--- config.mk ---
export PLATFORM = asap7
export DESIGN_NAME = uart_bit_receiver
export DESIGN_NICKNAME = d
export VERILOG_FILES = /design/src/rtl/uart_bit_receiver.sv
export SDC_FILE = /design/constraint.sdc
export NUM_CORES = 1
export LEC_CHECK = 0
export ABC_CLOCK_PERIOD_IN_PS = 230
export CAP_MARGIN = 20
export CORE_AREA = 1.5 1.5 9.3 11.4
export CORNER = BC
export CTS_BUF_LIST = BUFx8_ASAP7_75t_R BUFx16f_ASAP7_75t_R
export DETAILED_ROUTE_END_ITERATION = 6
export DIE_AREA = 0 0 10.8 12.9
export DONT_BUFFER_PORTS = 1
export GPL_TIMING_DRIVEN = 0
export PLACE_DENSITY = 0.68
export SLEW_MARGIN = 20
export SYNTH_ARGS = -nofsm -noshare
export SYNTH_HDL_FRONTEND = slang
export SYNTH_SLANG_ARGS = --single-unit
--- constraint.sdc ---
# times in ps, capacitances in fF
create_clock -name clk -period 230 [get_ports clk]
set_input_delay 34.5 -clock clk [delete_from_list [all_inputs] [get_ports clk]]
set_output_delay 34.5 -clock clk [all_outputs]
set_load 0.5 [all_outputs]
--- src/rtl/uart_bit_receiver.sv ---
// 8N1 UART receiver: two-flop synchronizer, mid-bit sampling FSM, byte strobe,
// framing-error pulse and a saturating link-loss timer.
module uart_bit_receiver #(
    parameter int CLOCK_FREQ = 8_000_000,
    parameter int BAUD_RATE  = 115200,
    parameter int TIMEOUT_MS = 500
) (
    input  logic       clk,
    input  logic       rst,
    input  logic       uart_rx,
    output logic [7:0] rx_data,
    output logic       rx_valid,
    output logic       frame_error,
    output logic       received_bit,
    output logic       link_timeout
);

    localparam int BIT_PERIOD     = CLOCK_FREQ / BAUD_RATE;
    localparam int HALF_BIT       = BIT_PERIOD / 2;
    localparam int TIMEOUT_CYCLES = (CLOCK_FREQ / 1000) * TIMEOUT_MS;
    localparam int BW             = $clog2(BIT_PERIOD + 1);
    localparam int TW             = $clog2(TIMEOUT_CYCLES + 1);

    localparam logic [BW-1:0] HALF_M1 = BW'(HALF_BIT - 1);
    localparam logic [BW-1:0] BIT_M1  = BW'(BIT_PERIOD - 1);
    localparam logic [TW-1:0] TO_MAX  = TW'(TIMEOUT_CYCLES - 1);

    typedef enum logic [2:0] {
        IDLE      = 3'd0,
        START     = 3'd1,
        DATA      = 3'd2,
        STOP      = 3'd3,
        WAIT_IDLE = 3'd4
    } state_t;

    state_t        state_q, state_d;
    logic          s1, s2;
    logic [BW-1:0] timer_q, timer_d;
    logic [2:0]    idx_q, idx_d;
    logic [7:0]    shift_q, shift_d;
    logic [7:0]    data_d;
    logic          valid_d, ferr_d, rbit_d;
    logic [TW-1:0] to_cnt;

    always_comb begin
        state_d = state_q;
        timer_d = timer_q;
        idx_d   = idx_q;
        shift_d = shift_q;
        data_d  = rx_data;
        rbit_d  = received_bit;
        valid_d = 1'b0;
        ferr_d  = 1'b0;
        case (state_q)
            IDLE: begin
                if (!s2) begin
                    state_d = START;
                    timer_d = '0;
                end
            end
            START: begin
                if (timer_q == HALF_M1) begin
                    timer_d = '0;
                    idx_d   = '0;
                    state_d = s2 ? IDLE : DATA;
                end else begin
                    timer_d = timer_q + 1'b1;
                end
            end
            DATA: begin
                if (timer_q == BIT_M1) begin
                    timer_d = '0;
                    // Right shift: the first (LSB) bit ends up in shift_q[0].
                    shift_d = {s2, shift_q[7:1]};
                    idx_d   = idx_q + 1'b1;
                    if (idx_q == 3'd7) state_d = STOP;
                end else begin
                    timer_d = timer_q + 1'b1;
                end
            end
            STOP: begin
                if (timer_q == BIT_M1) begin
                    timer_d = '0;
                    if (s2) begin
                        valid_d = 1'b1;
                        data_d  = shift_q;
                        rbit_d  = shift_q[0];
                        state_d = IDLE;
                    end else begin
                        ferr_d  = 1'b1;
                        state_d = WAIT_IDLE;
                    end
                end else begin
                    timer_d = timer_q + 1'b1;
                end
            end
            WAIT_IDLE: begin
                if (s2) state_d = IDLE;
            end
            default: state_d = IDLE;
        endcase
    end

    // Synchronizer preloads to idle-high so a reset release never looks like a start.
    always_ff @(posedge clk) begin
        if (rst) begin
            s1           <= 1'b1;
            s2           <= 1'b1;
            state_q      <= IDLE;
            timer_q      <= '0;
            idx_q        <= '0;
            shift_q      <= '0;
            rx_data      <= '0;
            rx_valid     <= 1'b0;
            frame_error  <= 1'b0;
            received_bit <= 1'b0;
        end else begin
            s1           <= uart_rx;
            s2           <= s1;
            state_q      <= state_d;
            timer_q      <= timer_d;
            idx_q        <= idx_d;
            shift_q      <= shift_d;
            rx_data      <= data_d;
            rx_valid     <= valid_d;
            frame_error  <= ferr_d;
            received_bit <= rbit_d;
        end
    end

    // Cleared on the same edge that raises rx_valid, so a good byte always wins.
    always_ff @(posedge clk) begin
        if (rst || valid_d) begin
            to_cnt <= '0;
        end else if (to_cnt != TO_MAX) begin
            to_cnt <= to_cnt + 1'b1;
        end
    end

    assign link_timeout = (to_cnt == TO_MAX);

endmodule

==> results of run 1 <==
[cell usage after synthesis, drive strengths merged]
master and instances:
AOI211 1, NOR2 7, AOI21 3, OAI22 8, OR5 4, OA211 15, XNOR2 4, AND4 1
AND3 21, AO22 1, OA33 1, NAND2 18, OR3 15, OR2 9, BUF 15, OA21 5
OAI21 14, DFFHQN 55, AND5 5, INV 38, AO21 14, NOR3 2, OR4 7, XOR2 3
AND2 7
[area by class of cell]
class	count	area [um2]	share of cell area, %
inverter	38	1.66	4.08
clock inverter	3	0.233	0.573
clock buffer	5	0.875	2.15
sequential	55	16.1	39.5
multi-input combinational	165	17.3	42.4
buffer	13	0.948	2.33
timing repair buffer	17	1.53	3.76
tap	72	2.10	5.15
[flip-flops by register name (all words and copies together), names as in the netlist]
name / count
s1: 1
shift_q: 8
timer_q: 7
rx_data: 8
to_cnt: 22
frame_error: 1
s2: 1
rx_valid: 1
state_q: 3
idx_q: 3
[worst max-delay path, cell delays in order, from the launching register on]
cell      delay [ps]
DFFHQNx2          46
OR4x1             33
OR4x2             33
OR5x1             43
OR4x2             37
XNOR2x1           17
AND2x4            14
[what timing repair did]
action	4_1_cts	5_1_grt
setup buffers	3	13
gates resized for setup	0	4
hold buffers	1	0
setup endpoints to repair	5	8
endpoints found under the hold margin	1	0
pin swaps	6	5
[cells in the final DEF, fill, tap and decap left out, drive strengths merged, types with 9 or more instances in the layout]
master / count
OR3: 15
AND3: 21
DFFHQN: 55
INV: 41
NAND2: 18
OR2: 9
AO21: 14
BUF: 35
OA211: 15
OAI21: 14
[metal layers]
layer / track usage (%) / up-vias
M7: 0 / -
M5: 1.45 / 0
M3: 11.0 / 86
M6: 0 / 0
M4: 1.48 / 18
M1: - / 978
M2: 10.2 / 1273
[stage by stage]
step	instances	total power, W	hold WS, ps	utilization (%)
after floorplan	273	0.000396	30.4	-
after global placement	345	0.000399	30.7	50.6
after detailed placement	345	0.000399	31.1	50.6
after CTS	356	0.000621	8.92	52.5
after global routing	368	0.000632	8.66	53.9
final	368	0.000618	8.66	53.9
[how the worst min path moves through the flow]
stage               end  slack, ps     from
finish               s1          9  uart_rx
global placement     s2         31       s1
floorplan            s2         30       s1
CTS                  s1          9  uart_rx
global route         s1          9  uart_rx
detailed placement   s2         31       s1
[logic make-up after synthesis]
kind of cell / after synthesis / share of synthesized area [%]
flops: 55 / 44.4
buf+inv: 53 / 7.82
xor+xnor: 7 / 3.15
compound gates: 62 / 19.6
simple gates: 96 / 25.1
[report_power, final]
| group | internal (W) | total [W] | switching [W] | leakage [nW] |
|---|---|---|---|---|
| sequential | 0.000362 | 0.000365 | 0.00000254 | 9.19 |
| combinational | 0.00000898 | 0.0000231 | 0.0000141 | 16.5 |
| clock | 0.000106 | 0.000230 | 0.000124 | 0.924 |
==> qor.yml, run 1 <==
place.port_buffers: 0
final-setup-viol-count: 0
tritoncts_num_sinks: 55
cp.required_ps: 265
avgRoutedWirePerCell_um: 1.57
grt_max_degree: 18
final_nets: 298
routed.top_layer: "M5"
die_y_um: 12.9
ys_warn_count: 1
power_leakage_nw: 26.7
final_layout_size_suffix_gt1_share_pct: 30.1
gp_congestion: 0.533
grt_pass1_wl_um: 915
min_path_cells: 2
min_period_over_period_pct: 99.2
synth-seq-cells: 55
status: "finished clean"
die_x_um: 10.8
hp-class: "in2reg"
root_buffer: "BUFx8"
syn-instance-count: 273
ant_nets: 0
cap_violations: 0
finalClockSkew_ps: 2.49
wirelength_um: 577
dpl_worst_slack_ps: -26.1
tritoncts: "built"
wirelength_m2_um: 224
path_clk_slew_ps: 16
worst_ep_arrival_time_ps: 263
synth_top_area_share_pct: 44.4
gr-total-overflow: 0
maxSlewHeadroom_pct: 85.5
nFillCells: 417
clock_path_buffers: 2
regToRegEndpoint: "to_cnt[21]"
ioPinCount: 15
power_per_cell_area_nw_per_um2: 15200
postSynthAreaPerCell_um2: 0.132
crit_start: "to_cnt[5]"
fin_tns_setup_ps: 0
grt_pass1_vias: 2147
ys_seq_area_share_pct: 44.4
rr_worst_depth: 6
fmax_mhz: 4380
crit_type: "reg2reg"
first_iter_violations: 86
h-tree-depth: 2
start_kind: "flop"
wl_m3_um: 310
worstSetupEndpointType: "flop"
drv_slew: 0
clk_latency_ps: 38
syn_nets: 276
path_max_fanout: 5
setup_slack_ps: 1.95
postLayoutCellArea_um2: 40.7
period_needed_ps: 228
vdd_ir_drop_max_v: 0.00472
placed_area_um2: 38.3
coreArea_um2: 75.6
drcViolationCount: 0
final-hold-violation-count: 0
drt_pre_antenna_iters: 4
start_util_pct: 47.8
max_slew.worst_pin.slew_ps: 46.4
groute.usage.overall_pct: 5.01
dieArea_um2: 139
vias_per_cell: 6.40
synthesis.area_um2: 36.2
num_rows: 36
syn_to_final_growth_pct: 12.7
numCtsBuffers: 5
yosys-top-cells-area: "DFFHQNx1 44%, AND3x1 5.1%, OA211x2 4.8%"
yosys.area.top_type: "DFFHQNx1"
route.vias.total: 2355
routed-wl-m4_um: 27
worstSetupEndpoint: "to_cnt[21]"
r2r_slack_ps: 2
yosysUniqueCellTypes: 30
diodes: 0
worstReg2RegStart: "to_cnt[5]"
hpwl_um: 404
No activity file was read; power rests on OpenSTA's default activity.
==> run 2, diff against run 1 <==
--- a/config.mk
+++ b/config.mk
@@ -10,11 +10,12 @@
 export CORE_AREA = 1.5 1.5 9.3 11.4
 export CORNER = BC
 export CTS_BUF_LIST = BUFx8_ASAP7_75t_R BUFx16f_ASAP7_75t_R
+export CTS_CLUSTER_SIZE = 30
 export DETAILED_ROUTE_END_ITERATION = 6
 export DIE_AREA = 0 0 10.8 12.9
 export DONT_BUFFER_PORTS = 1
 export GPL_TIMING_DRIVEN = 0
-export PLACE_DENSITY = 0.68
+export PLACE_DENSITY = 0.75
 export SLEW_MARGIN = 20
 export SYNTH_ARGS = -nofsm -noshare
 export SYNTH_HDL_FRONTEND = slang
==> run 2 against run 1 <==
  * Global-route usage down 0.30 points
  * Via count shrank 1.3%
  * Utilization decreased by 0.37 points
  * Cell area is 0.68% lower
  * Register-to-register slack improved by 2 ps
==> qor.yml, run 2 (same netlist as run 1, synthesis figures left out) <==
regMostFlops: "to_cnt"
cap_violations: 0  # unchanged
vias_per_cell: 6.40  # about the same
worstSetupEndpoint: "to_cnt[21]"
layout_common_cells: "53 x DFFHQNx1, 38 x INVx1, 21 x AND3x1, 18 x NAND2x1, 15 x OA211x2"
final_nets: 294  # -1.3%
route.vias.total: 2325  # -1.3%
hpwl_um: 365  # -9.8%
cp_slowest_stage_delay_ps: 51  # +5 ps
root_buffer: "BUFx8"
clk_latency_ps: 39  # about the same
regToRegEndpoint: "to_cnt[21]"
grt_pass1_wl_um: 890  # -2.7%
dieArea_um2: 139  # unchanged
crit_type: "reg2reg"
max_slew.worst_pin.slew_ps: 46.5  # +0.0479 ps
gp_congestion: 0.528  # -0.90%
multi_input_area_um2: 17.3  # unchanged
path_cells: "OR3x1 > OR4x2 > OR5x1 > OR4x2 > XNOR2x1 > AND2x4"
slowest_stage: "DFFHQNx2"
finalClockSkew_ps: 3.27  # +0.782 ps
fmax_mhz: 4430  # +0.99%
cp.depth: 6  # unchanged
path_clk_slew_ps: 17  # about the same
diodes: 0  # unchanged
gr-total-overflow: 0  # unchanged
final-hold-violation-count: 0  # unchanged
ant_nets: 0  # unchanged
final_layout_size_suffix_gt1_share_pct: 28.2  # -1.9 points
reg.largest.list: "to_cnt x22, rx_data x8, shift_q x8"
hp-class: "in2reg"
start_util_pct: 47.8  # unchanged
tritoncts: "built"
num_rows: 36  # unchanged
drt_pre_antenna_iters: 4  # unchanged
power_leakage_nw: 26.0  # -2.6%
crit_family: "simple AND/OR/NAND/NOR gates"
mostFrequentLayoutCell: "DFFHQNx1"
largest_reg_flops: 22  # unchanged
path_max_fanout: 6  # +1
nFillCells: 358  # -14%
first_iter_violations: 70  # -19%
status: "finished clean"
grt_max_degree: 17  # -1
tritoncts_num_sinks: 55  # unchanged
cp.required_ps: 266  # about the same
worstSetupEndpointType: "flop"
min_period_over_period_pct: 98.2  # -0.97 points
clock_path_buffers: 2  # unchanged
die_x_um: 10.8  # unchanged
r2r_slack_ps: 4  # +2 ps
avgRoutedWirePerCell_um: 1.40  # -11%
rr_worst_depth: 6  # unchanged
period_needed_ps: 226  # -2.24 ps
wirelength_um: 508  # -12%
ioPinCount: 15  # unchanged
coreArea_um2: 75.6  # unchanged
crit_start: "to_cnt[8]"
instances_no_fill: 363  # -1.4%
worstReg2RegStart: "to_cnt[8]"
crit_buf_inv: 0  # unchanged
numCtsBuffers: 5  # unchanged
place.port_buffers: 0  # unchanged
whs_ps: 8.09  # -0.568 ps
start_kind: "flop"
dp_cells: 345  # unchanged
worst_ep_arrival_time_ps: 262  # about the same
final-setup-viol-count: 0  # unchanged
die_y_um: 12.9  # unchanged
cp_common_cell: "OR4x2"
syn_to_final_growth_pct: 11.9
grt_pass1_vias: 2163  # +0.75%
maxSlewHeadroom_pct: 85.5  # about the same
rsz0062_at_grt: "no"
vdd_ir_drop_max_v: 0.00519  # +10%
groute.usage.overall_pct: 4.71  # -0.30 points
drv_slew: 0  # unchanged
power_per_cell_area_nw_per_um2: 16000  # +5.2%
h-tree-depth: 2  # unchanged
drcViolationCount: 0  # unchanged
regArea_um2: 16.1  # -0.18%
run 2: how the worst min path moves through the flow:
stage | start | to | slack [ps] | cells after the start
finish | uart_rx | s1 | 8 | 2
global route | uart_rx | s1 | 9 | 2
CTS | uart_rx | s1 | 10 | 2
detailed placement | s1 | s2 | 31 | 1
global placement | s1 | s2 | 31 | 1
floorplan | s1 | s2 | 30 | 1
run 2: cell type report:
class | instances | area share [%]
Multi-Input combinational cell | 165 | 42.7
Sequential cell | 55 | 39.7
Tap cell | 72 | 5.19
Inverter | 38 | 4.11
Clock buffer | 6 | 2.95
Timing Repair Buffer | 13 | 2.77
Buffer | 13 | 2.34
Clock inverter | 1 | 0.180
run 2: metrics by stage:
stage               TNS, ps  utilization, %  setup WS [ps]  instance area [um2]  power [W]
floorplan             -25.3               -          -16.0                 36.2   0.000396
global placement      -64.4            50.6          -24.4                 38.3   0.000399
detailed placement    -69.4            50.6          -25.9                 38.3   0.000399
CTS                   -3.34            53.5          -2.60                 40.4   0.000651
global route              0            53.5          0.504                 40.5   0.000662
finish                    0            53.5           4.19                 40.5   0.000646
run 2: where the power goes:
| part | internal [W] | switching (W) | total, W |
|---|---|---|---|
| Sequential | 0.000362 | 0.00000191 | 0.000364 |
| Clock | 0.000140 | 0.000118 | 0.000258 |
| Combinational | 0.00000945 | 0.0000145 | 0.0000240 |
run 2: repair_timing:
item,CTS,global route
endpoints found under the hold margin,1,0
hold buffers,1,0
resized for setup,1,1
endpoints found under the setup margin,5,4
setup buffers,10,2
pin swaps,5,4
run 2: routing by layer:
layer  track usage (%)  vias up  wire length, um
M1                   -      970                -
M3                9.50       84              248
M6                   0        0                0
M4                1.45       14               33
M2                10.4     1257              213
M7                   0        -                0
M5                1.54        0               12
==> run 3, diff against run 2 <==
--- a/config.mk
+++ b/config.mk
@@ -7,15 +7,15 @@
 export LEC_CHECK = 0
 export ABC_CLOCK_PERIOD_IN_PS = 230
 export CAP_MARGIN = 20
-export CORE_AREA = 1.5 1.5 9.3 11.4
+export CORE_AREA = 1.5 1.5 8.9 10.9
 export CORNER = BC
 export CTS_BUF_LIST = BUFx8_ASAP7_75t_R BUFx16f_ASAP7_75t_R
 export CTS_CLUSTER_SIZE = 30
 export DETAILED_ROUTE_END_ITERATION = 6
-export DIE_AREA = 0 0 10.8 12.9
+export DIE_AREA = 0 0 10.4 12.4
 export DONT_BUFFER_PORTS = 1
 export GPL_TIMING_DRIVEN = 0
-export PLACE_DENSITY = 0.75
+export PLACE_DENSITY = 0.81
 export SLEW_MARGIN = 20
 export SYNTH_ARGS = -nofsm -noshare
 export SYNTH_HDL_FRONTEND = slang
==> run 3 against run 2 <==
  * Worst setup slack gained 0.62 ps
  * Cell area up 0.65%
  * Sequential power about the same
  * Critical endpoint unchanged
  * Largest cell class unchanged
  * Highest routed layer unchanged
==> qor.yml, run 3 (same netlist as run 1, synthesis figures left out) <==
drt_pre_antenna_iters: 4  # unchanged
rr_worst_depth: 6  # unchanged
die_x_um: 10.4  # -3.7%
min_period_over_period_pct: 97.9  # -0.27 points
dieArea_um2: 129  # -7.4%
coreArea_um2: 67.4  # -11%
tritoncts_num_sinks: 55  # unchanged
mostFrequentLayoutCell: "DFFHQNx1"
final-hold-violation-count: 0  # unchanged
clk_latency_ps: 39  # about the same
grt_pass1_wl_um: 926  # +4.0%
power.internal_w: 0.000533  # +4.0%
worstReg2RegStart: "to_cnt[8]"
root_buffer: "BUFx8"
hp-class: "in2reg"
tritoncts: "built"
worstSetupEndpointType: "flop"
path_max_fanout: 5  # -1
dpl_worst_slack_ps: -26.1  # -0.147 ps
maxSlewHeadroom_pct: 84.9  # -0.56 points
nFillCells: 358  # unchanged
first_iter_violations: 62  # -11%
setup_slack_ps: 4.81  # +0.618 ps
combinationalPowerShare_pct: 3.6  # about the same
status: "finished clean"
path_clk_slew_ps: 16  # about the same
hpwl_um: 381  # +4.5%
grt_max_degree: 18  # +1
period_needed_ps: 225  # -0.618 ps
gr-total-overflow: 0  # unchanged
rsz0062_at_grt: "no"
numCtsBuffers: 5  # unchanged
drcViolationCount: 0  # unchanged
regToRegEndpoint: "to_cnt[21]"
cp_slowest_stage_delay_ps: 52  # about the same
finalClockSkew_ps: 2.92  # -0.357 ps
cap_violations: 0  # unchanged
vdd_ir_drop_max_v: 0.00537  # +3.4%
clock_path_buffers: 2  # unchanged
layout_common_cells: "53 x DFFHQNx1, 38 x INVx1, 21 x AND3x1, 18 x NAND2x1, 15 x OA211x2"
h-tree-depth: 2  # unchanged
largest_reg_flops: 22  # unchanged
fmax_mhz: 4440  # +0.27%
power_frac_seq_pct: 54.3  # -2.1 points
wirelength_um: 547  # +7.7%
start_util_pct: 53.6  # +5.8 points
avgRoutedWirePerCell_um: 1.51  # +8.0%
power_per_cell_area_nw_per_um2: 16500  # +3.2%
worst_ep_arrival_time_ps: 260  # -2 ps
hold_start: "uart_rx"
reg.largest.list: "to_cnt x22, rx_data x8, shift_q x8"
clkPwrFrac_pct: 42.1  # +2.2 points
cp.required_ps: 264  # about the same
num_rows: 34  # -5.6%
drv_slew: 0  # unchanged
final_layout_size_suffix_gt1_share_pct: 28.9  # +0.73 points
cp_common_cell: "OR4x2"
path_cells: "OR3x1 > OR4x2 > OR5x1 > OR4x2 > XNOR2x1 > AND2x4"
groute.usage.overall_pct: 5.32  # +0.61 points
start_kind: "flop"
power_leakage_nw: 26.5  # +1.9%
final_nets: 296  # +0.68%
min_path_cells: 2  # unchanged
gp_congestion: 0.514  # -2.7%
switchingPower_w: 0.000138  # +3.1%
place.port_buffers: 0  # unchanged
ant_nets: 0  # unchanged
syn_to_final_growth_pct: 12.6
final-setup-viol-count: 0  # unchanged
grt_pass1_vias: 2264  # +4.7%
die_y_um: 12.4  # -3.9%
switching_share_pct: 20.6  # -0.14 points
max_slew.worst_pin.slew_ps: 48.3  # +1.80 ps
total_power_w: 0.000671  # +3.8%
vias_per_cell: 6.61  # +3.2%
crit_type: "reg2reg"
regMostFlops: "to_cnt"
r2r_slack_ps: 5  # about the same
holdPathEnd: "s1"
slowest_stage: "DFFHQNx2"
diodes: 0  # unchanged
ioPinCount: 15  # unchanged
route.vias.total: 2393  # +2.9%
-- run 3: cell types whose count changed in the layout (fill, tap and decap cells not counted) --
cell   before  now
BUFx3      12   14
BUFx8       5    6
INVx3       1    0
INVx5       0    1
-- run 3: layout make-up --
type	count	area, um2	share of cell area [%]
tap	68	1.98	4.87
inverter	38	1.66	4.08
multi-input combinational	165	17.3	42.5
clock buffer	7	1.37	3.37
timing repair buffer	15	1.30	3.19
buffer	13	0.948	2.33
sequential	55	16.1	39.5
clock inverter	1	0.102	0.251
-- run 3: worst max-delay path by stage --
stage / endpoint / startpoint / slack (ps) / cells past startpoint
2_1_floorplan: to_cnt[21] / to_cnt[0] / -16 / 7
3_3_place_gp: to_cnt[21] / to_cnt[0] / -25 / 7
3_5_place_dp: to_cnt[21] / to_cnt[0] / -26 / 7
4_1_cts: to_cnt[21] / to_cnt[1] / 1 / 7
5_1_grt: to_cnt[19] / to_cnt[8] / 0.1 / 7
6_report: to_cnt[21] / to_cnt[8] / 5 / 6
-- run 3: what timing repair did --
action | in CTS | in global routing
setup buffers | 11 | 3
setup endpoints to repair | 5 | 2
hold buffers | 1 | 0
endpoints found under the hold margin | 1 | 0
pin swaps | 5 | 3
resized for setup | 0 | 2
-- run 3: per-stage QoR --
stage	hold slack (ps)	instance area [um2]	std cells	util, %	TNS (ps)
after floorplan	30.4	36.2	273	-	-25.3
after global placement	31.7	38.1	341	56.6	-66.4
after detailed placement	31.4	38.1	341	56.6	-72.6
after CTS	8.70	40.6	360	60.2	0
after global routing	7.70	40.7	362	60.4	0
final	8.30	40.7	362	60.4	0
-- run 3: power groups by stage --
| stage | Clock, W | Combinational (W) | Sequential, W |
|---|---|---|---|
| 2_1_floorplan | 0 | 0.0000188 | 0.000378 |
| 3_3_place_gp | 0 | 0.0000208 | 0.000378 |
| 3_5_place_dp | 0 | 0.0000210 | 0.000378 |
| 4_1_cts | 0.000287 | 0.0000243 | 0.000365 |
| 5_1_grt | 0.000296 | 0.0000254 | 0.000364 |
| 6_report | 0.000282 | 0.0000243 | 0.000364 |
-- run 3: worst max-delay path: cells and delay by family (launching register included) --
| kind | cells | cell delay [ps] |
|---|---|---|
| xor gates and xnor gates | 1 | 17 |
| DFF | 1 | 52 |
| and+or+nand+nor | 5 | 151 |
-- run 3: metal layers --
metal  GRT usage (%)  routed length [um]
M2              11.1                 210
M3              11.5                 294
M4              1.51                  30
M5              1.68                  11
M6                 0                   0
M7                 0                   0
